Note: the PDK is modified. The flow below ran on ASAP7 with modified .lib files, in which the cells' delays, pin capacitances and power were randomly rescaled. The results are therefore not those of the original ASAP7. The other PDK files (.lef, .gds, wire RC) are unchanged.

--- config.mk ---
export PLATFORM = asap7
export DESIGN_NAME = solver_loader
export DESIGN_NICKNAME = d
export VERILOG_FILES = /design/src/rtl/solver_loader.sv
export SDC_FILE = /design/constraint.sdc
export NUM_CORES = 1
export LEC_CHECK = 0
export BC_NLDM_LIB_FILES = /design/modified/asap7sc7p5t_AO_RVT_FF_nldm_211120.lib /design/modified/asap7sc7p5t_INVBUF_RVT_FF_nldm_220122.lib /design/modified/asap7sc7p5t_OA_RVT_FF_nldm_211120.lib /design/modified/asap7sc7p5t_SIMPLE_RVT_FF_nldm_211120.lib /design/modified/asap7sc7p5t_SEQ_RVT_FF_nldm_220123.lib
export BUFFER_PORTS_ARGS = -buffer_cell BUFx2_ASAP7_75t_R
export CORE_UTILIZATION = 50
export CORNER = BC
export CTS_CLUSTER_SIZE = 20
export DETAILED_ROUTE_END_ITERATION = 10
export PLACE_DENSITY = 0.83
export SLEW_MARGIN = 0
export SYNTH_ARGS = -nofsm -noshare
export SYNTH_HDL_FRONTEND = slang
export SYNTH_SLANG_ARGS = --single-unit
--- constraint.sdc ---
# times in ps, capacitances in fF
create_clock -name clock -period 340 [get_ports clock]
set_input_delay 34 -clock clock [delete_from_list [all_inputs] [get_ports clock]]
set_output_delay 34 -clock clock [all_outputs]
set_load 0.5 [all_outputs]
--- src/rtl/solver_loader.sv ---
// Streams one job's c_re/c_im limbs from coordinate memory into the solver's limb-write port, then pulses start.
// Define SOLVER_LOADER_MSB_FIRST_EN to issue limbs in descending index order within each component.
module solver_loader #(
   parameter int LIMB_INDEX_BITS = 6,
   parameter int LIMB_SIZE_BITS  = 27,
   parameter int ADDR_BITS       = 10
) (
   input  logic                       clock,
   input  logic                       reset,
   input  logic                       job_valid,
   output logic                       job_ready,
   input  logic [ADDR_BITS-1:0]       job_base,
   input  logic [LIMB_INDEX_BITS-1:0] job_limbs_m1,
   input  logic                       solver_idle,
   output logic                       mem_rd_en,
   output logic [ADDR_BITS-1:0]       mem_rd_addr,
   input  logic [LIMB_SIZE_BITS-1:0]  mem_rd_data,
   output logic                       wr_en,
   output logic                       wr_sel,
   output logic [LIMB_INDEX_BITS-1:0] wr_limb,
   output logic [LIMB_SIZE_BITS-1:0]  wr_data,
   output logic                       start,
   output logic                       busy
);

   localparam int KW = LIMB_INDEX_BITS + 1;

   typedef enum logic [2:0] {S_IDLE, S_WAIT, S_READ, S_DRAIN, S_START} state_t;

   state_t                     state_reg;
   logic [ADDR_BITS-1:0]       base_reg;
   logic [LIMB_INDEX_BITS-1:0] limbs_m1_reg;
   logic [KW-1:0]              k_reg;
   logic                       rd_sel_reg;
   logic [LIMB_INDEX_BITS-1:0] rd_limb_reg;

   logic [KW-1:0]              n_ext;
   logic [KW-1:0]              k_next;
   logic [KW-1:0]              idx_wide;
   logic                       sel_next;
   logic [LIMB_INDEX_BITS-1:0] idx_next;
   logic [LIMB_INDEX_BITS-1:0] limb_next;
   logic [ADDR_BITS-1:0]       addr_next;
   logic                       last_read;

   // Address/limb of the read to issue on the next edge; k restarts at 0 when leaving WAIT.
   always_comb begin
      n_ext     = {1'b0, limbs_m1_reg} + KW'(1);
      k_next    = (state_reg == S_READ) ? k_reg + KW'(1) : '0;
      sel_next  = (k_next >= n_ext);
      idx_wide  = sel_next ? k_next - n_ext : k_next;
      idx_next  = idx_wide[LIMB_INDEX_BITS-1:0];
`ifdef SOLVER_LOADER_MSB_FIRST_EN
      limb_next = limbs_m1_reg - idx_next;
`else
      limb_next = idx_next;
`endif
      addr_next = base_reg + (sel_next ? ADDR_BITS'(n_ext) : '0) + ADDR_BITS'(limb_next);
      // 2N-1 == 2*m1+1
      last_read = (k_reg == {limbs_m1_reg, 1'b1});
   end

   always_ff @(posedge clock) begin
      if (reset) begin
         state_reg    <= S_IDLE;
         base_reg     <= '0;
         limbs_m1_reg <= '0;
         k_reg        <= '0;
         rd_sel_reg   <= 1'b0;
         rd_limb_reg  <= '0;
         job_ready    <= 1'b0;
         busy         <= 1'b0;
         mem_rd_en    <= 1'b0;
         mem_rd_addr  <= '0;
         wr_en        <= 1'b0;
         wr_sel       <= 1'b0;
         wr_limb      <= '0;
         start        <= 1'b0;
      end else begin
         wr_en   <= mem_rd_en;
         wr_sel  <= rd_sel_reg;
         wr_limb <= rd_limb_reg;
         start   <= 1'b0;
         case (state_reg)
            S_IDLE: begin
               job_ready <= 1'b1;
               if (job_valid && job_ready) begin
                  base_reg     <= job_base;
                  limbs_m1_reg <= job_limbs_m1;
                  job_ready    <= 1'b0;
                  busy         <= 1'b1;
                  state_reg    <= S_WAIT;
               end
            end
            S_WAIT: begin
               if (solver_idle) begin
                  k_reg       <= '0;
                  mem_rd_en   <= 1'b1;
                  mem_rd_addr <= addr_next;
                  rd_sel_reg  <= sel_next;
                  rd_limb_reg <= limb_next;
                  state_reg   <= S_READ;
               end
            end
            S_READ: begin
               if (last_read) begin
                  mem_rd_en <= 1'b0;
                  state_reg <= S_DRAIN;
               end else begin
                  k_reg       <= k_next;
                  mem_rd_en   <= 1'b1;
                  mem_rd_addr <= addr_next;
                  rd_sel_reg  <= sel_next;
                  rd_limb_reg <= limb_next;
               end
            end
            S_DRAIN: begin
               start     <= 1'b1;
               state_reg <= S_START;
            end
            S_START: begin
               busy      <= 1'b0;
               job_ready <= 1'b1;
               state_reg <= S_IDLE;
            end
            default: state_reg <= S_IDLE;
         endcase
      end
   end

   // Memory data lines up with the delayed write strobe, so it passes straight through.
   assign wr_data = mem_rd_data;

endmodule
--- asap7_excerpts/config.mk ---
# From asap7/config.mk (excerpt)
# The design's config.mk overrides what is set with ?=.
export DONT_USE_CELLS          = *x1p*_ASAP7* *xp*_ASAP7*
export DONT_USE_CELLS          += SDF* ICG*
export IO_PLACER_H             ?= M4
export IO_PLACER_V             ?= M5
export PLACE_DENSITY ?= 0.60
export MIN_ROUTING_LAYER       ?= M2
export MIN_CLK_ROUTING_LAYER   ?= M4
export MAX_ROUTING_LAYER       ?= M7
--- asap7_excerpts/tech.lef ---
# From asap7/lef/asap7_tech_1x_201209.lef (excerpt)
LAYER M2
  TYPE ROUTING ;
  DIRECTION HORIZONTAL ;
  WIDTH 0.018 ;
  PITCH 0.045 0.036 ;
END M2
LAYER M3
  TYPE ROUTING ;
  DIRECTION VERTICAL ;
  PITCH 0.036 ;
  WIDTH 0.018 ;
END M3
LAYER M4
  TYPE ROUTING ;
  DIRECTION HORIZONTAL ;
  PITCH 0.048 ;
  WIDTH 0.024 ;
END M4
LAYER M5
  TYPE ROUTING ;
  DIRECTION VERTICAL ;
  PITCH 0.048 ;
  WIDTH 0.024 ;
END M5
LAYER M6
  TYPE ROUTING ;
  DIRECTION HORIZONTAL ;
  PITCH 0.064 ;
  WIDTH 0.032 ;
END M6
LAYER M7
  TYPE ROUTING ;
  DIRECTION VERTICAL ;
  PITCH 0.064 ;
  WIDTH 0.032 ;
  TYPE ROUTING ;
  DIRECTION VERTICAL ;
END M7
# From asap7/lef/asap7sc7p5t_28_R_1x_220121a.lef (excerpt)
SITE asap7sc7p5t
  CLASS CORE ;
  SIZE 0.054 BY 0.270 ;
END asap7sc7p5t
--- asap7_excerpts/setRC.tcl ---
# From asap7/setRC.tcl (excerpt)
# Resistance in kohm and capacitance in fF, per um of wire. Final timing uses extracted values instead.
set_layer_rc -layer M2 -resistance 4.62311E-02 -capacitance 1.84542E-01
set_layer_rc -layer M3 -resistance 3.63251E-02 -capacitance 1.53955E-01
set_layer_rc -layer M4 -resistance 2.03083E-02 -capacitance 1.89434E-01
set_layer_rc -layer M5 -resistance 1.93005E-02 -capacitance 1.71593E-01
set_layer_rc -layer M6 -resistance 1.18619E-02 -capacitance 1.76146E-01
set_layer_rc -layer M7 -resistance 1.25311E-02 -capacitance 1.47030E-01
set_wire_rc -signal -resistance 3.23151E-02 -capacitance 1.73323E-01
set_wire_rc -clock -resistance 5.13971E-02 -capacitance 1.44549E-01
--- asap7_excerpts/modified/cells.lib ---
/* modified .lib (not the original values) */
/* An excerpt, not the whole library; the values are the modified ones that the flow read. Cells:
   for some kinds of gate, the type with the most instances after synthesis of the first run. It
   also covers part of the worst setup path after synthesis of the first run. Some of that path's
   arcs have their delay table, with only the index points near the path's slews and loads. Of an
   arc's conditions, only those that set its delay on the path are kept. The other tables are
   samples, cut to their first index points. All files have the units and conditions of the first.
   Everything else is left out. */
/* /design/modified/asap7sc7p5t_AO_RVT_FF_nldm_211120.lib (modified) */
library (asap7sc7p5t_AO_RVT_FF_nldm_211120) {
  delay_model : table_lookup;
  capacitive_load_unit (1,ff);
  leakage_power_unit : "1pW";
  time_unit : "1ps";
  voltage_unit : "1V";
  nom_voltage : 0.77;
  lu_table_template (delay_template_7x7_x1) {
    variable_1 : input_net_transition;
    variable_2 : total_output_net_capacitance;
  }
  cell (AO21x1_ASAP7_75t_R) {
    area : 0.08748;
    leakage_power () {
      value : 54.9501;
    }
    pin (Y) {
      direction : output;
      function : "(A1 * A2) + (B)";
      timing () {
        related_pin : "A2";
        timing_sense : positive_unate;
        timing_type : combinational;
        cell_rise (delay_template_7x7_x1) {
          index_1 ("5, 10, 20");
          index_2 ("0.72, 1.44");
          values ( \
            "7.92992, 9.38298", \
            "8.81472, 10.2658", \
            "10.2037, 11.6903" \
          );
        }
      }
    }
    pin (A1) {
      direction : input;
      capacitance : 0.533207;
    }
    pin (A2) {
      direction : input;
      capacitance : 0.545389;
    }
    pin (B) {
      direction : input;
      capacitance : 0.545638;
    }
  }
}
/* /design/modified/asap7sc7p5t_INVBUF_RVT_FF_nldm_220122.lib (modified) */
library (asap7sc7p5t_INVBUF_RVT_FF_nldm_211120) {
  lu_table_template (delay_template_7x7_x1) {
    variable_1 : input_net_transition;
    variable_2 : total_output_net_capacitance;
  }
  power_lut_template (power_template_7x7_x1) {
    variable_1 : input_transition_time;
    variable_2 : total_output_net_capacitance;
  }
  cell (BUFx2_ASAP7_75t_R) {
    area : 0.0729;
    leakage_power () {
      value : 76.5412;
    }
    pin (Y) {
      direction : output;
      function : "A";
      internal_power () {
        related_pin : "A";
        rise_power (power_template_7x7_x1) {
          index_1 ("5, 10");
          index_2 ("1.44, 2.88");
          values ( \
            "0.141943, 0.148421", \
            "0.137695, 0.143335" \
          );
        }
      }
    }
    pin (A) {
      direction : input;
      capacitance : 0.398159;
    }
  }
  cell (BUFx6f_ASAP7_75t_R) {
    area : 0.1458;
    pin (Y) {
      direction : output;
      function : "A";
      timing () {
        related_pin : "A";
        timing_sense : positive_unate;
        timing_type : combinational;
        cell_fall (delay_template_7x7_x1) {
          index_1 ("5, 10, 20, 40");
          index_2 ("2.88, 5.76, 11.52");
          values ( \
            "10.8458, 12.3625, 14.9113", \
            "12.4295, 13.9352, 16.5029", \
            "15.2898, 16.8188, 19.3394", \
            "19.3949, 21.0087, 23.6462" \
          );
        }
      }
    }
    pin (A) {
      direction : input;
      capacitance : 0.91988;
    }
  }
  cell (INVx1_ASAP7_75t_R) {
    area : 0.04374;
    leakage_power () {
      value : 38.4871;
    }
    pin (Y) {
      direction : output;
      function : "!A";
      timing () {
        related_pin : "A";
        timing_sense : negative_unate;
        timing_type : combinational;
        cell_rise (delay_template_7x7_x1) {
          index_1 ("5, 10");
          index_2 ("0.72, 1.44");
          values ( \
            "3.24328, 4.47649", \
            "4.16623, 5.52662" \
          );
        }
      }
    }
    pin (A) {
      direction : input;
      capacitance : 0.608507;
    }
  }
}
/* /design/modified/asap7sc7p5t_OA_RVT_FF_nldm_211120.lib (modified) */
library (asap7sc7p5t_OA_RVT_FF_nldm_211120) {
  lu_table_template (delay_template_7x7_x1) {
    variable_1 : input_net_transition;
    variable_2 : total_output_net_capacitance;
  }
  power_lut_template (power_template_7x7_x1) {
    variable_1 : input_transition_time;
    variable_2 : total_output_net_capacitance;
  }
  cell (OA211x2_ASAP7_75t_R) {
    area : 0.11664;
    leakage_power () {
      value : 106.574;
    }
    pin (Y) {
      direction : output;
      function : "(A1 * B * C) + (A2 * B * C)";
      internal_power () {
        related_pin : "C";
        when : "(!A1 * A2 * B)";
        rise_power (power_template_7x7_x1) {
          index_1 ("5, 10");
          index_2 ("1.44, 2.88, 5.76");
          values ( \
            "0.217684, 0.223375, 0.232133", \
            "0.215665, 0.221163, 0.229998" \
          );
        }
      }
    }
    pin (A1) {
      direction : input;
      capacitance : 0.562813;
    }
    pin (A2) {
      direction : input;
      capacitance : 0.593236;
    }
    pin (B) {
      direction : input;
      capacitance : 0.454498;
    }
    pin (C) {
      direction : input;
      capacitance : 0.465151;
    }
  }
  cell (OA31x2_ASAP7_75t_R) {
    area : 0.2187;
    pin (Y) {
      direction : output;
      function : "(A1 * B1) + (A2 * B1) + (A3 * B1)";
      timing () {
        related_pin : "B1";
        timing_sense : positive_unate;
        timing_type : combinational;
        when : "(A1 * A2 * !A3)";
        cell_fall (delay_template_7x7_x1) {
          index_1 ("5, 10");
          index_2 ("1.44, 2.88");
          values ( \
            "13.0761, 14.9328", \
            "14.2705, 16.1273" \
          );
        }
      }
    }
    pin (A1) {
      direction : input;
      capacitance : 1.01593;
    }
    pin (A2) {
      direction : input;
      capacitance : 1.02041;
    }
    pin (A3) {
      direction : input;
      capacitance : 1.20504;
    }
    pin (B1) {
      direction : input;
      capacitance : 0.578411;
    }
  }
}
/* /design/modified/asap7sc7p5t_SIMPLE_RVT_FF_nldm_211120.lib (modified) */
library (asap7sc7p5t_SIMPLE_RVT_FF_nldm_250407) {
  lu_table_template (delay_template_7x7) {
    variable_1 : input_net_transition;
    variable_2 : total_output_net_capacitance;
  }
  cell (AND2x2_ASAP7_75t_R) {
    area : 0.08748;
    cell_leakage_power : 92.3034;
    leakage_power () {
      value : 92.3034;
    }
    pin (Y) {
      direction : output;
      function : "(A * B)";
      timing () {
        related_pin : "B";
        timing_sense : positive_unate;
        timing_type : combinational;
        cell_rise (delay_template_7x7) {
          index_1 ("5, 10");
          index_2 ("1.44, 2.88, 5.76");
          values ( \
            "9.45919, 11.0916, 13.8984", \
            "10.4048, 12.0301, 14.8456" \
          );
        }
      }
    }
    pin (A) {
      direction : input;
      capacitance : 0.542906;
    }
    pin (B) {
      direction : input;
      capacitance : 0.553931;
    }
  }
  cell (FAx1_ASAP7_75t_R) {
    area : 0.20412;
    cell_leakage_power : 94.5295;
    leakage_power () {
      value : 94.5295;
    }
    pin (CON) {
      direction : output;
      function : "(!A * !B) + (!A * !CI) + (!B * !CI)";
    }
    pin (SN) {
      direction : output;
      function : "(A * B * !CI) + (A * !B * CI) + (!A * B * CI) + (!A * !B * !CI)";
      timing () {
        related_pin : "B";
        timing_sense : non_unate;
        timing_type : combinational;
        cell_fall (delay_template_7x7) {
          index_1 ("5, 10");
          index_2 ("0.72, 1.44, 2.88, 5.76");
          values ( \
            "15.8992, 21.4767, 32.3739, 53.8421", \
            "16.7078, 22.3139, 33.2545, 54.7629" \
          );
        }
      }
    }
    pin (A) {
      direction : input;
      capacitance : 1.4303;
    }
    pin (B) {
      direction : input;
      capacitance : 1.56939;
    }
    pin (CI) {
      direction : input;
      capacitance : 1.1559;
    }
  }
  cell (NAND2x1_ASAP7_75t_R) {
    area : 0.08748;
    cell_leakage_power : 101.502;
    leakage_power () {
      value : 101.502;
    }
    pin (Y) {
      direction : output;
      function : "(!A) + (!B)";
      timing () {
        related_pin : "B";
        timing_sense : negative_unate;
        timing_type : combinational;
        cell_rise (delay_template_7x7) {
          index_1 ("10, 20");
          index_2 ("0.72, 1.44, 2.88");
          values ( \
            "5.69683, 7.23896, 10.1398", \
            "7.33373, 9.3732, 12.6033" \
          );
        }
      }
    }
    pin (A) {
      direction : input;
      capacitance : 0.755286;
    }
    pin (B) {
      direction : input;
      capacitance : 0.756385;
    }
  }
  cell (NOR2x1_ASAP7_75t_R) {
    area : 0.08748;
    cell_leakage_power : 36.6983;
    leakage_power () {
      value : 36.6983;
    }
    pin (Y) {
      direction : output;
      function : "(!A * !B)";
      timing () {
        related_pin : "A";
        timing_sense : negative_unate;
        timing_type : combinational;
        cell_rise (delay_template_7x7) {
          index_1 ("5, 10, 20");
          index_2 ("0.72, 1.44");
          values ( \
            "5.14832, 6.5817", \
            "6.07307, 7.5522", \
            "7.26445, 9.02797" \
          );
        }
      }
    }
    pin (A) {
      direction : input;
      capacitance : 0.926024;
    }
    pin (B) {
      direction : input;
      capacitance : 0.938561;
    }
  }
  cell (OR3x1_ASAP7_75t_R) {
    area : 0.08748;
    cell_leakage_power : 60.4296;
    leakage_power () {
      value : 60.4296;
    }
    pin (Y) {
      direction : output;
      function : "(A) + (B) + (C)";
    }
    pin (A) {
      direction : input;
      capacitance : 0.53603;
    }
    pin (B) {
      direction : input;
      capacitance : 0.502813;
    }
    pin (C) {
      direction : input;
      capacitance : 0.52994;
    }
  }
  cell (OR5x1_ASAP7_75t_R) {
    area : 0.11664;
    pin (Y) {
      direction : output;
      function : "(A) + (B) + (C) + (D) + (E)";
      timing () {
        related_pin : "C";
        timing_sense : positive_unate;
        timing_type : combinational;
        cell_fall (delay_template_7x7) {
          index_1 ("5, 10");
          index_2 ("2.88, 5.76, 11.52");
          values ( \
            "23.603, 28.8691, 38.0022", \
            "24.1858, 29.4529, 38.586" \
          );
        }
      }
    }
    pin (A) {
      direction : input;
      capacitance : 0.465219;
    }
    pin (B) {
      direction : input;
      capacitance : 0.428432;
    }
    pin (C) {
      direction : input;
      capacitance : 0.426789;
    }
    pin (D) {
      direction : input;
      capacitance : 0.427122;
    }
    pin (E) {
      direction : input;
      capacitance : 0.460552;
    }
  }
  cell (XNOR2x2_ASAP7_75t_R) {
    area : 0.16038;
    cell_leakage_power : 108.055;
    leakage_power () {
      value : 108.055;
    }
    pin (Y) {
      direction : output;
      function : "(A * B) + (!A * !B)";
    }
    pin (A) {
      direction : input;
      capacitance : 1.11471;
    }
    pin (B) {
      direction : input;
      capacitance : 1.04477;
    }
  }
  cell (XOR2x2_ASAP7_75t_R) {
    area : 0.16038;
    pin (Y) {
      direction : output;
      function : "(A * !B) + (!A * B)";
      timing () {
        related_pin : "B";
        timing_sense : non_unate;
        timing_type : combinational;
        cell_rise (delay_template_7x7) {
          index_1 ("10, 20, 40");
          index_2 ("1.44, 2.88");
          values ( \
            "15.4892, 17.0909", \
            "17.2949, 18.8952", \
            "19.9965, 21.5896" \
          );
        }
      }
    }
    pin (A) {
      direction : input;
      capacitance : 1.0257;
    }
    pin (B) {
      direction : input;
      capacitance : 1.11419;
    }
  }
}
/* /design/modified/asap7sc7p5t_SEQ_RVT_FF_nldm_220123.lib (modified) */
library (asap7sc7p5t_SEQ_RVT_FF_nldm_220123) {
  lu_table_template (delay_template_7x7) {
    variable_1 : input_net_transition;
    variable_2 : total_output_net_capacitance;
  }
  power_lut_template (passive_power_template_7x1) {
    variable_1 : input_transition_time;
  }
  cell (DFFHQNx1_ASAP7_75t_R) {
    area : 0.2916;
    leakage_power () {
      value : 186.866;
    }
    pin (QN) {
      direction : output;
      function : "IQN";
      timing () {
        related_pin : "CLK";
        timing_sense : non_unate;
        timing_type : rising_edge;
        cell_fall (delay_template_7x7) {
          index_1 ("5, 10");
          index_2 ("0.72, 1.44");
          values ( \
            "26.7434, 29.7049", \
            "28.0092, 30.9732" \
          );
        }
      }
    }
    pin (CLK) {
      direction : input;
      capacitance : 0.485469;
      internal_power () {
        when : "(!D * !QN)";
        fall_power (passive_power_template_7x1) {
          index_1 ("5, 10, 20");
          values ( \
            "0.846728, 0.839893, 0.83381" \
          );
        }
      }
    }
    pin (D) {
      direction : input;
      capacitance : 0.577855;
    }
    ff (IQN,IQNN) {
      clocked_on : "CLK";
      next_state : "!D";
    }
  }
}
# results with the modified .lib
# After elaboration in Yosys (flattened, before gate mapping)
# Index checks and enable logic that the tools add are counted.
totals:
  register_bits: 55
  wordCells: 65
  output_inout_bits: 49
  input_bits: 47
op_classes:
  reduce_logical: 9
  order_cmp: 1
  eq_ne: 9
  n_mux: 27
  addsub: 5
op_table:
  columns: ["cell", "count"]
  rows:
  - ["two-way mux 7 bit", 4]
  - ["two-way mux 10 bit", 2]
  - ["case mux 10 bit (2 select lines)", 1]
  - ["two-way mux 6 bit", 3]
  - ["case mux 7 bit (2 select lines)", 1]
  - ["case mux 3 bit (4 select lines)", 1]
  - ["case mux 6 bit (2 select lines)", 1]
  - ["adder 10 x 6 -> 10 bit", 1]
  - ["adder 10 x 7 -> 10 bit", 1]
  - ["two-way mux 3 bit", 3]
  - ["inequality test 2 bit (second input constant)", 4]
  - ["case mux 1 bit (2 select lines)", 4]
  - ["adder 6 x 1 -> 7 bit (second input constant)", 1]
  - ["adder 7 x 1 -> 7 bit (second input constant)", 1]
  - ["equality test 7 bit", 1]
  - ["greater-or-equal comparator 7 bit", 1]
  - ["two-way mux 1 bit", 7]
  - ["equality test 3 x 2 -> 1 bit (second input constant)", 2]
  - ["AND reduction 2 bit", 3]
  - ["AND reduction 3 bit", 2]
  - ["subtractor 6 bit", 1]
  - ["nonzero test 2 bit", 2]
  - ["equality test 3 x 1 -> 1 bit (second input constant)", 1]
  - ["equality test 3 bit (second input constant)", 1]
  - ["2 further kinds", 2]

# Longest topological paths before layout
# Gate-level depths: netlist of the first run.
logic_depth:
  word_depth: 8
  ltp_mapped: 25
  mapped_depth_nobuf: 22

# Least setup slack after synthesis of the first run
# Ideal clock, no wire load.
synth_timing:
  path_kind: "reg-to-reg"
  startpoint: "register k_reg[2]"
  endpoint: "register mem_rd_addr[7]"
  path_buffers: 2
  path_slack_ps: 10.5
  required_ps: 327.7
  synth_period_minus_slack_ps: 329.5
  arrival_time_ps: 317.3
  stages_incl_launch_ff: 25
  setup_time_ps: 12.3
  path_cell_list: "DFFHQNx1 > BUFx6f > OR5x1 > XOR2x2 > AND2x2 > AND4x2 > OR3x1 > AOI21x1 > NAND2x1 > OA21x2 > FAx1 > AND3x1 > OA31x2 > AO222x2 > BUFx6f > FAx1 > INVx1 > MAJx2 > MAJx2 > INVx1 > MAJx2 > MAJx2 > XNOR2x2 > AO21x1 > AND2x2"
synth_between:
  elab_chain_len: 8
  word_cells_on_any_way: 14
  classes_between: "4 x add/sub; 1 x order compare; 2 x eq/ne; 6 x mux; 1 x reduce/logical"
synth_lines:
  columns: ["element", "line", "text"]
  rows:
  - ["start: declaration", "33", "logic [KW-1:0] k_reg;"]
  - ["start signal: assignment", "110", "k_reg <= k_next;"]
  - ["adder 7 x 1 -> 7 bit", "49", "k_next = (state_reg == S_READ) ? k_reg + KW'(1) : '0;"]
  - ["two-way mux 7 bit", "49", null]
  - ["greater-or-equal comparator 7 bit", "50", "sel_next = (k_next >= n_ext);"]
  - ["two-way mux 7 bit", "58", "addr_next = base_reg + (sel_next ? ADDR_BITS'(n_ext) : '0) + ADDR_BITS'(limb_next);"]
  - ["adder 10 x 7 -> 10 bit", "58", null]
  - ["adder 10 x 6 -> 10 bit", "58", null]
  - ["two-way mux 10 bit, on equally long branches", "106, 96", null]
  - ["case mux 10 bit (2 select lines)", "84", "case (state_reg)"]
  - ["end signal: assignment", "99", "mem_rd_addr <= addr_next;"]
  - ["end signal: assignment", "112", "mem_rd_addr <= addr_next;"]
  - ["end: declaration", "16", "output logic [ADDR_BITS-1:0] mem_rd_addr,"]
# Several ways; a longest one is shown, not always the timed one. The select of a mux whose other input is x is not followed.
# A chain may end at the register's enable or synchronous reset.

# Worst setup path in the final report of the first run
layout_timing:
  startpoint: "register k_reg[1]"
  endpoint: "register mem_rd_addr[7]"
# The elaborated chain is that of the path after synthesis.

# The excerpt's cells in the synthesized netlist of the first run
synth_cell_usage:
  columns: ["lib_cell", "count", "total_area_um2"]
  rows:
  - ["DFFHQNx1", 55, 16.038]
  - ["BUFx2", 45, 3.280]
  - ["INVx1", 42, 1.837]
  - ["NAND2x1", 30, 2.624]
  - ["NOR2x1", 26, 2.274]
  - ["OA211x2", 25, 2.916]
  - ["AND2x2", 22, 1.925]
  - ["AO21x1", 22, 1.925]
  - ["XNOR2x2", 17, 2.726]
  - ["XOR2x2", 16, 2.566]
  - ["OR3x1", 14, 1.225]
  - ["FAx1", 8, 1.633]
  - ["BUFx6f", 5, 0.729]
  - ["OA31x2", 3, 0.656]
  - ["OR5x1", 3, 0.350]
  - ["types not in the excerpt (25)", 79, 9.040]
  - ["total", 412, 51.744]

# Slew, load and delay along the worst setup path after synthesis of the first run
# Ideal clock, no wire load.
synth_path_start:
  path_kind: "reg-to-reg"
  launch_clock_arrival_ps: 0.0
synth_arcs:
  columns: ["lib_cell", "pins", "edge_in_out", "input_slew_ps", "load_cap_fF", "cell_delay_ps"]
  rows:
  - ["DFFHQNx1", "CLK->QN", "rise->fall", 0.0, 0.92, 26.3]
  - ["BUFx6f", "A->Y", "fall->fall", 11.7, 4.68, 13.9]
  - ["OR5x1", "C->Y", "fall->fall", 6.9, 2.94, 23.9]
  - ["XOR2x2", "B->Y", "fall->rise", 14.2, 2.79, 17.7]
  - ["AND2x2", "B->Y", "rise->rise", 7.9, 1.14, 9.7]
  - ["AND4x2", "D->Y", "rise->rise", 5.0, 1.72, 17.5]
  - ["OR3x1", "C->Y", "rise->rise", 8.3, 1.48, 8.8]
  - ["AOI21x1", "A2->Y", "rise->fall", 7.0, 5.48, 10.3]
  - ["NAND2x1", "B->Y", "fall->rise", 18.9, 0.66, 7.0]
  - ["OA21x2", "B->Y", "rise->rise", 7.6, 2.32, 12.6]
  - ["FAx1", "B->SN", "rise->fall", 7.9, 2.13, 27.2]
  - ["AND3x1", "B->Y", "fall->fall", 23.1, 1.09, 10.9]
  - ["OA31x2", "B1->Y", "fall->fall", 5.3, 0.56, 12.0]
  - ["AO222x2", "C1->Y", "fall->fall", 5.1, 0.92, 17.4]
  - ["BUFx6f", "A->Y", "fall->fall", 6.3, 2.21, 10.9]
  - ["FAx1", "CI->CON", "fall->rise", 4.9, 1.72, 11.5]
  - ["INVx1", "A->Y", "rise->fall", 23.3, 0.75, 5.0]
  - ["MAJx2", "C->Y", "fall->fall", 5.9, 0.75, 11.3]
  - ["MAJx2", "C->Y", "fall->fall", 4.4, 1.55, 11.9]
  - ["INVx1", "A->Y", "fall->rise", 5.7, 0.75, 3.4]
  - ["MAJx2", "C->Y", "rise->rise", 4.2, 0.87, 9.7]
  - ["MAJx2", "B->Y", "rise->rise", 4.8, 1.11, 10.8]
  - ["XNOR2x2", "A->Y", "rise->rise", 5.3, 0.55, 11.8]
  - ["AO21x1", "A2->Y", "rise->rise", 3.9, 0.55, 7.4]
  - ["AND2x2", "B->Y", "rise->rise", 4.6, 0.58, 8.4]
synth_path_end:
  arrival_time_ps: 317.3
  required_ps: 327.7
  path_slack_ps: 10.5

# results with the modified .lib
==> results of run 1 <==
==> Yosys cell counts (all sizes together) (2+ instances only) <==
library cell / instances / area share
OA22: 2 / 0.0056
XOR2: 16 / 0.050
NAND2: 30 / 0.051
OA31: 3 / 0.013
AOI211: 2 / 0.0068
NOR3: 3 / 0.0093
INV: 43 / 0.037
OA21: 15 / 0.030
OAI21: 2 / 0.0045
OR5: 3 / 0.0068
OA211: 25 / 0.056
OR3: 14 / 0.024
OR2: 6 / 0.011
AND2: 23 / 0.040
FA: 8 / 0.032
AOI21: 4 / 0.0090
OR4: 5 / 0.010
AND3: 10 / 0.017
XNOR2: 17 / 0.053
DFFHQN: 55 / 0.31
AO21: 23 / 0.039
BUF: 55 / 0.086
MAJ: 7 / 0.018
NOR2: 26 / 0.044
AND4: 8 / 0.016
==> per-stage QoR <==
step	util	hold slack (ps)	setup WS, ps	TNS (ps)
CTS	0.539	5.27	1.40	0
detailed placement	0.529	26.9	1.86	0
floorplan	-	26.2	10.5	0
global route	0.541	3.01	-0.348	-0.348
global placement	0.529	26.7	7.68	0
finish	0.541	5.64	4.65	0
==> worst paths after layout <==
kind,startpoint,to,slack [ps]
worst min-delay path,job_base[2],base_reg[2],6
worst min register to register,rd_limb_reg[1],wr_limb[1],25
worst max register to register,k_reg[1],mem_rd_addr[7],5
worst max-delay path,k_reg[1],mem_rd_addr[7],5
==> routing by layer <==
layer	GRT usage	vias up
M1	-	1328
M2	0.164	1772
M3	0.134	190
M4	0.0275	68
M5	0.0227	8
M6	0.00169	0
M7	0	-
==> area by class of cell <==
class,instances,area [um2],share of cell area
Multi-Input combinational cell,259,29.3,0.537
Sequential cell,55,16.1,0.294
Timing Repair Buffer,54,4.13,0.0755
Tap cell,74,2.16,0.0395
Inverter,43,1.91,0.0350
Clock buffer,6,0.802,0.0147
Clock inverter,2,0.219,0.00400
==> power breakdown <==
group          switching, uW  internal [uW]  total [uW]  leakage, uW
Clock                   78.5           42.3         121     0.000805
Combinational           49.5           49.2        98.7       0.0250
Sequential              9.73            309         318       0.0112
==> timing repair <==
action,4_1_cts,5_1_grt
pin swaps,0,1
gates cloned,0,0
resized for setup,1,0
setup buffers,0,3
endpoints found under the setup margin,1,1
==> cell families after synthesis <==
kind of cell | after synthesis | synth area share
and+or+nand+nor | 130 | 0.234
xor gates and xnor gates | 33 | 0.102
AOI/OAI and AO/OA | 81 | 0.182
buffers and inverters | 98 | 0.123
adders and majority gates | 15 | 0.0493
DFF | 55 | 0.310
==> worst reg2reg max path, delay by kind of cell (launching register included) <==
kind | cells | stage delay [ps]
AOI/OAI and AO/OA | 6 | 80
adders and majority gates | 6 | 86
buffers and inverters | 2 | 10
DFF | 1 | 47
and+or+nand+nor | 7 | 95
xor gates and xnor gates | 1 | 12
==> flow_metrics.py, run 1 <==
metrics = {
    "cts": {
        "clockRootBuffer": "BUFx2",
        "htreeDepth": 2,
        "cts.path.max_buffers": 2,
        "cts_tree": "done",
        "clkSinkCount": 55,
        "cts_buffers": 5,
        "path_clk_slew_ps": 35,
        "holdBufCountCts": 0,
        "insertion_delay_ps": 40,
    },
    "synth": {
        "syn_inst": 412,
        "yosys_warnings": 1,
        "postSynthAreaPerCell_um2": 0.126,
        "synthFlopType": "DFFHQNx1",
        "async_flop_share": 0,
        "ys_ff_latch": 55,
        "yosysSeqAreaShare": 0.310,
        "synth_nets": 467,
        "synth_area_um2": 51.7,
        "synth_cell_type_count": 40,
    },
    "sta": {
        "min_period_ps": 335,
        "worstMarginPinSlew_ps": 108,
        "finalSetupViolCount": 0,
        "max_freq_mhz": 2980,
        "slew-limit-headroom": 0.663,
        "hold_viol": 0,
        "finalCritPeriodShare": 0.986,
        "skew_ps": 5.47,
        "slew_viol_final": 0,
    },
    "detailed_routing": {
        "firstDrtPassIters": 3,
        "num_vias": 3366,
        "wl_m4_um": 104,
        "drt-total-wl_um": 880,
        "wl_per_cell_um": 1.78,
        "drc_errors": 0,
        "antenna_left": 0,
        "drt_iter0_drc": 72,
        "wl_m2_um": 343,
        "m3_length_um": 392,
        "viasPerCell": 6.83,
    },
    "floorplan": {
        "start_util": 0.513,
        "ios": 96,
        "fp.coreArea_um2": 101,
        "die_area_um2": 148,
        "fp-row-count": 37,
        "die_h_um": 12.2,
        "die_w_um": 12.2,
    },
    "worst_setup_path": {
        "path_cells": "OR5x1 > OA21x2 > OR3x1 > AND4x2 > OR3x1 > AOI21x1 > NAND2x1 > OA21x2 > FAx1 > AND3x1 > OA31x2 > AO222x2 > FAx1 > INVx1 > MAJx2 > MAJx2 > INVx1 > MAJx2 > MAJx2 > XNOR2x2 > AO21x1 > AND2x2",
        "critical_path_peak_fanout": 8,
        "path_depth": 22,
        "r2r_cells": 22,
        "required_ps": 372,
        "cp_top_family": "simple AND/OR/NAND/NOR gates",
        "critPathSlowestCell": "DFFHQNx2",
        "crit_top_cell": "MAJx2",
        "critical_path_buf_inv_count": 2,
        "worstSetupPathType": "reg -> reg",
        "crit_arrival_ps": 368,
        "cpPeakStageDelay_ps": 47,
        "crit_path_start_kind": "flip-flop",
        "endpoint_kind": "flip-flop",
    },
    "status": {
        "status": "finished, final reports clean",
    },
    "global_route": {
        "gr-total-overflow": 0,
        "grt_use_total": 0.0710,
        "grt_max_degree": 37,
        "grt_first_pass_wirelength_mm": 1.41,
        "grt_pass1_vias": 3045,
    },
    "power_and_ir_drop": {
        "p_leak_uw": 0.0370,
        "power_density_nw_per_um2": 9850,
        "ir_drop_mv": 3.66,
        "power.total_uw": 538,
    },
    "cells_and_area": {
        "postLayoutCellArea_um2": 54.6,
        "fillers": 498,
        "n_antenna_cell": 0,
        "nets": 473,
        "mostFrequentLayoutCell": "DFFHQNx1",
        "area_growth_pct": 5.55,
        "mostFrequentLayoutCells": "DFFHQNx1 (54), BUFx2 (46), INVx1 (42)",
        "final_cell_count_no_fill": 493,
        "layout-drive-gt1-share": 0.442,
    },
    "placement": {
        "place_area_um2": 53.3,
        "dpl.hpwl_um": 693,
        "place_congestion": 0.582,
        "dp.cells": 482,
        "place.port_buffers": 41,
    },
    "hold_path": {
        "hold_depth": 2,
        "hp-class": "in -> reg",
    },
    "job": {
        "maxCapViolations": 0,
    },
}
Note: power is estimated with default switching activity, not from simulation.
==> inputs of run 2 (changes only) <==
Settings changed: CORE_ASPECT_RATIO from default to 0.7.
# results with the modified .lib
==> run 2 against run 1 <==
Global-route usage rose by 0.50 points. Sequential power barely moved. Non-clock buffer count rose by 3. Final cell count fell by 2.0%. Combinational power rose by 0.7%. Final area barely moved. Clock-buffer cell count rose by 1. Critical endpoint unchanged. Largest power group unchanged.
==> flow_metrics.py, run 2 (synthesized netlist as in run 1, its figures left out) <==
metrics = {
    "status": {
        "status": "finished, final reports clean",
    },
    "detailed_routing": {
        "m3_length_um": 368,
        "antenna_left": 0,
        "drt_iter0_drc": 78,
        "firstDrtPassIters": 3,
        "num_vias": 3390,
        "drc_errors": 0,
        "wl_per_cell_um": 1.84,
        "wl_m2_um": 382,
        "drt-total-wl_um": 889,
        "viasPerCell": 7.02,
        "wl_m4_um": 114,
    },
    "floorplan": {
        "die_area_um2": 149,
        "fp-row-count": 31,
        "die_w_um": 14.2,
        "start_util": 0.511,
        "ios": 96,
        "die_h_um": 10.5,
        "fp.coreArea_um2": 101,
    },
    "cells_and_area": {
        "fillers": 498,
        "nets": 476,
        "layout-drive-gt1-share": 0.447,
        "postLayoutCellArea_um2": 54.6,
        "mostFrequentLayoutCell": "DFFHQNx1",
        "n_antenna_cell": 0,
        "final_cell_count_no_fill": 483,
        "mostFrequentLayoutCells": "DFFHQNx1 (53), INVx1 (42), BUFx2 (41)",
        "area_growth_pct": 5.50,
    },
    "cts": {
        "htreeDepth": 2,
        "cts_tree": "done",
        "clockRootBuffer": "BUFx4",
        "insertion_delay_ps": 40,
        "path_clk_slew_ps": 20,
        "holdBufCountCts": 0,
        "clkSinkCount": 55,
        "cts.path.max_buffers": 2,
        "cts_buffers": 5,
    },
    "worst_setup_path": {
        "r2r-end": "mem_rd_addr[7]",
        "r2r_slack_ps": 7,
        "required_ps": 374,
        "crit_arrival_ps": 367,
        "cpPeakStageDelay_ps": 46,
        "r2r_cells": 22,
        "critical_path_peak_fanout": 7,
        "worstSetupPathType": "reg -> reg",
        "crit_path_start_kind": "flip-flop",
        "path_cells": "OR5x1 > XOR2x2 > AND2x2 > AND4x2 > OR3x1 > AOI21x1 > NAND2x1 > OA21x2 > FAx1 > AND3x1 > OA31x2 > AO222x2 > FAx1 > INVx1 > MAJx2 > MAJx2 > INVx1 > MAJx2 > MAJx2 > XNOR2x2 > AO21x1 > AND2x2",
        "reg2reg_from": "k_reg[1]",
        "crit_top_cell": "MAJx2",
        "critPathSlowestCell": "DFFHQNx2",
        "endpoint_kind": "flip-flop",
    },
    "global_route": {
        "grt_max_degree": 37,
        "grt_pass1_vias": 3094,
        "grt_use_total": 0.0760,
        "grt_first_pass_wirelength_mm": 1.46,
        "gr-total-overflow": 0,
    },
    "power_and_ir_drop": {
        "power_density_nw_per_um2": 9890,
        "ir_drop_mv": 2.58,
        "p_leak_uw": 0.0374,
    },
    "sta": {
        "hold_viol": 0,
        "skew_ps": 2.69,
        "slew-limit-headroom": 0.659,
        "finalCritPeriodShare": 0.979,
        "max_freq_mhz": 3000,
        "slew_viol_final": 0,
        "min_period_ps": 333,
        "finalSetupViolCount": 0,
        "worstMarginPinSlew_ps": 109,
    },
    "hold_path": {
        "hold_depth": 3,
        "hp-class": "in -> reg",
        "hp-start": "solver_idle",
        "min_to": "state_reg[0]",
    },
    "placement": {
        "place_congestion": 0.560,
        "place.port_buffers": 41,
        "dpl.hpwl_um": 686,
        "dp.cells": 472,
        "place_area_um2": 53.1,
    },
    "job": {
        "maxCapViolations": 0,
    },
}
run 2: routing by layer:
layer	global-route usage	vias up	part of all wire
M7	0	-	0
M6	0.00218	0	0.0011
M3	0.128	205	0.41
M2	0.198	1784	0.43
M4	0.0285	58	0.13
M1	-	1333	-
M5	0.0185	10	0.025
run 2: cell type report:
type / instances / area [um2] / share of cell area
clock buffer: 7 / 1.06 / 0.0195
timing repair buffer: 57 / 4.39 / 0.0804
multi-input combinational: 259 / 29.3 / 0.538
sequential: 55 / 16.1 / 0.294
inverter: 43 / 1.91 / 0.0350
tap: 62 / 1.81 / 0.0331
run 2: worst max path at each step:
stage	from	slack, ps	end
6_report	k_reg[1]	7	mem_rd_addr[7]
5_1_grt	k_reg[1]	-0.2	mem_rd_addr[7]
4_1_cts	k_reg[0]	6	mem_rd_addr[7]
3_5_place_dp	k_reg[0]	4	mem_rd_addr[7]
3_3_place_gp	k_reg[0]	9	mem_rd_addr[7]
2_1_floorplan	k_reg[2]	10	mem_rd_addr[7]
run 2: repair_timing:
| action | CTS | global route |
|---|---|---|
| setup endpoints to repair | 0 | 3 |
| gates resized for setup | 0 | 2 |
| setup buffers | 0 | 4 |
run 2: where the power goes:
group          switching, uW  total (uW)  leakage, uW  internal, uW
Sequential              9.97         319       0.0113           309
Clock                   69.6         122     0.000823          52.5
Combinational           49.7        99.4       0.0253          49.7
run 2: worst max-delay path: cells and delay by family (launching register included):
family | cells | cell delay, ps
flops | 1 | 46
simple gates | 7 | 91
xor+xnor | 2 | 31
fa+ha+maj | 6 | 87
buf+inv | 2 | 9
compound gates | 5 | 61
run 2: metrics by stage:
step | setup WS [ps] | hold slack [ps] | TNS [ps] | util | power, uW
after CTS | 5.54 | 5.78 | 0 | 0.535 | 541
after global routing | -0.217 | 4.70 | -0.217 | 0.539 | 553
final | 7.06 | 6.06 | 0 | 0.539 | 540
after detailed placement | 4.00 | 26.9 | 0 | 0.525 | 428
after global placement | 9.48 | 26.7 | 0 | 0.525 | 427
after floorplan | 10.5 | 26.2 | 0 | - | 417
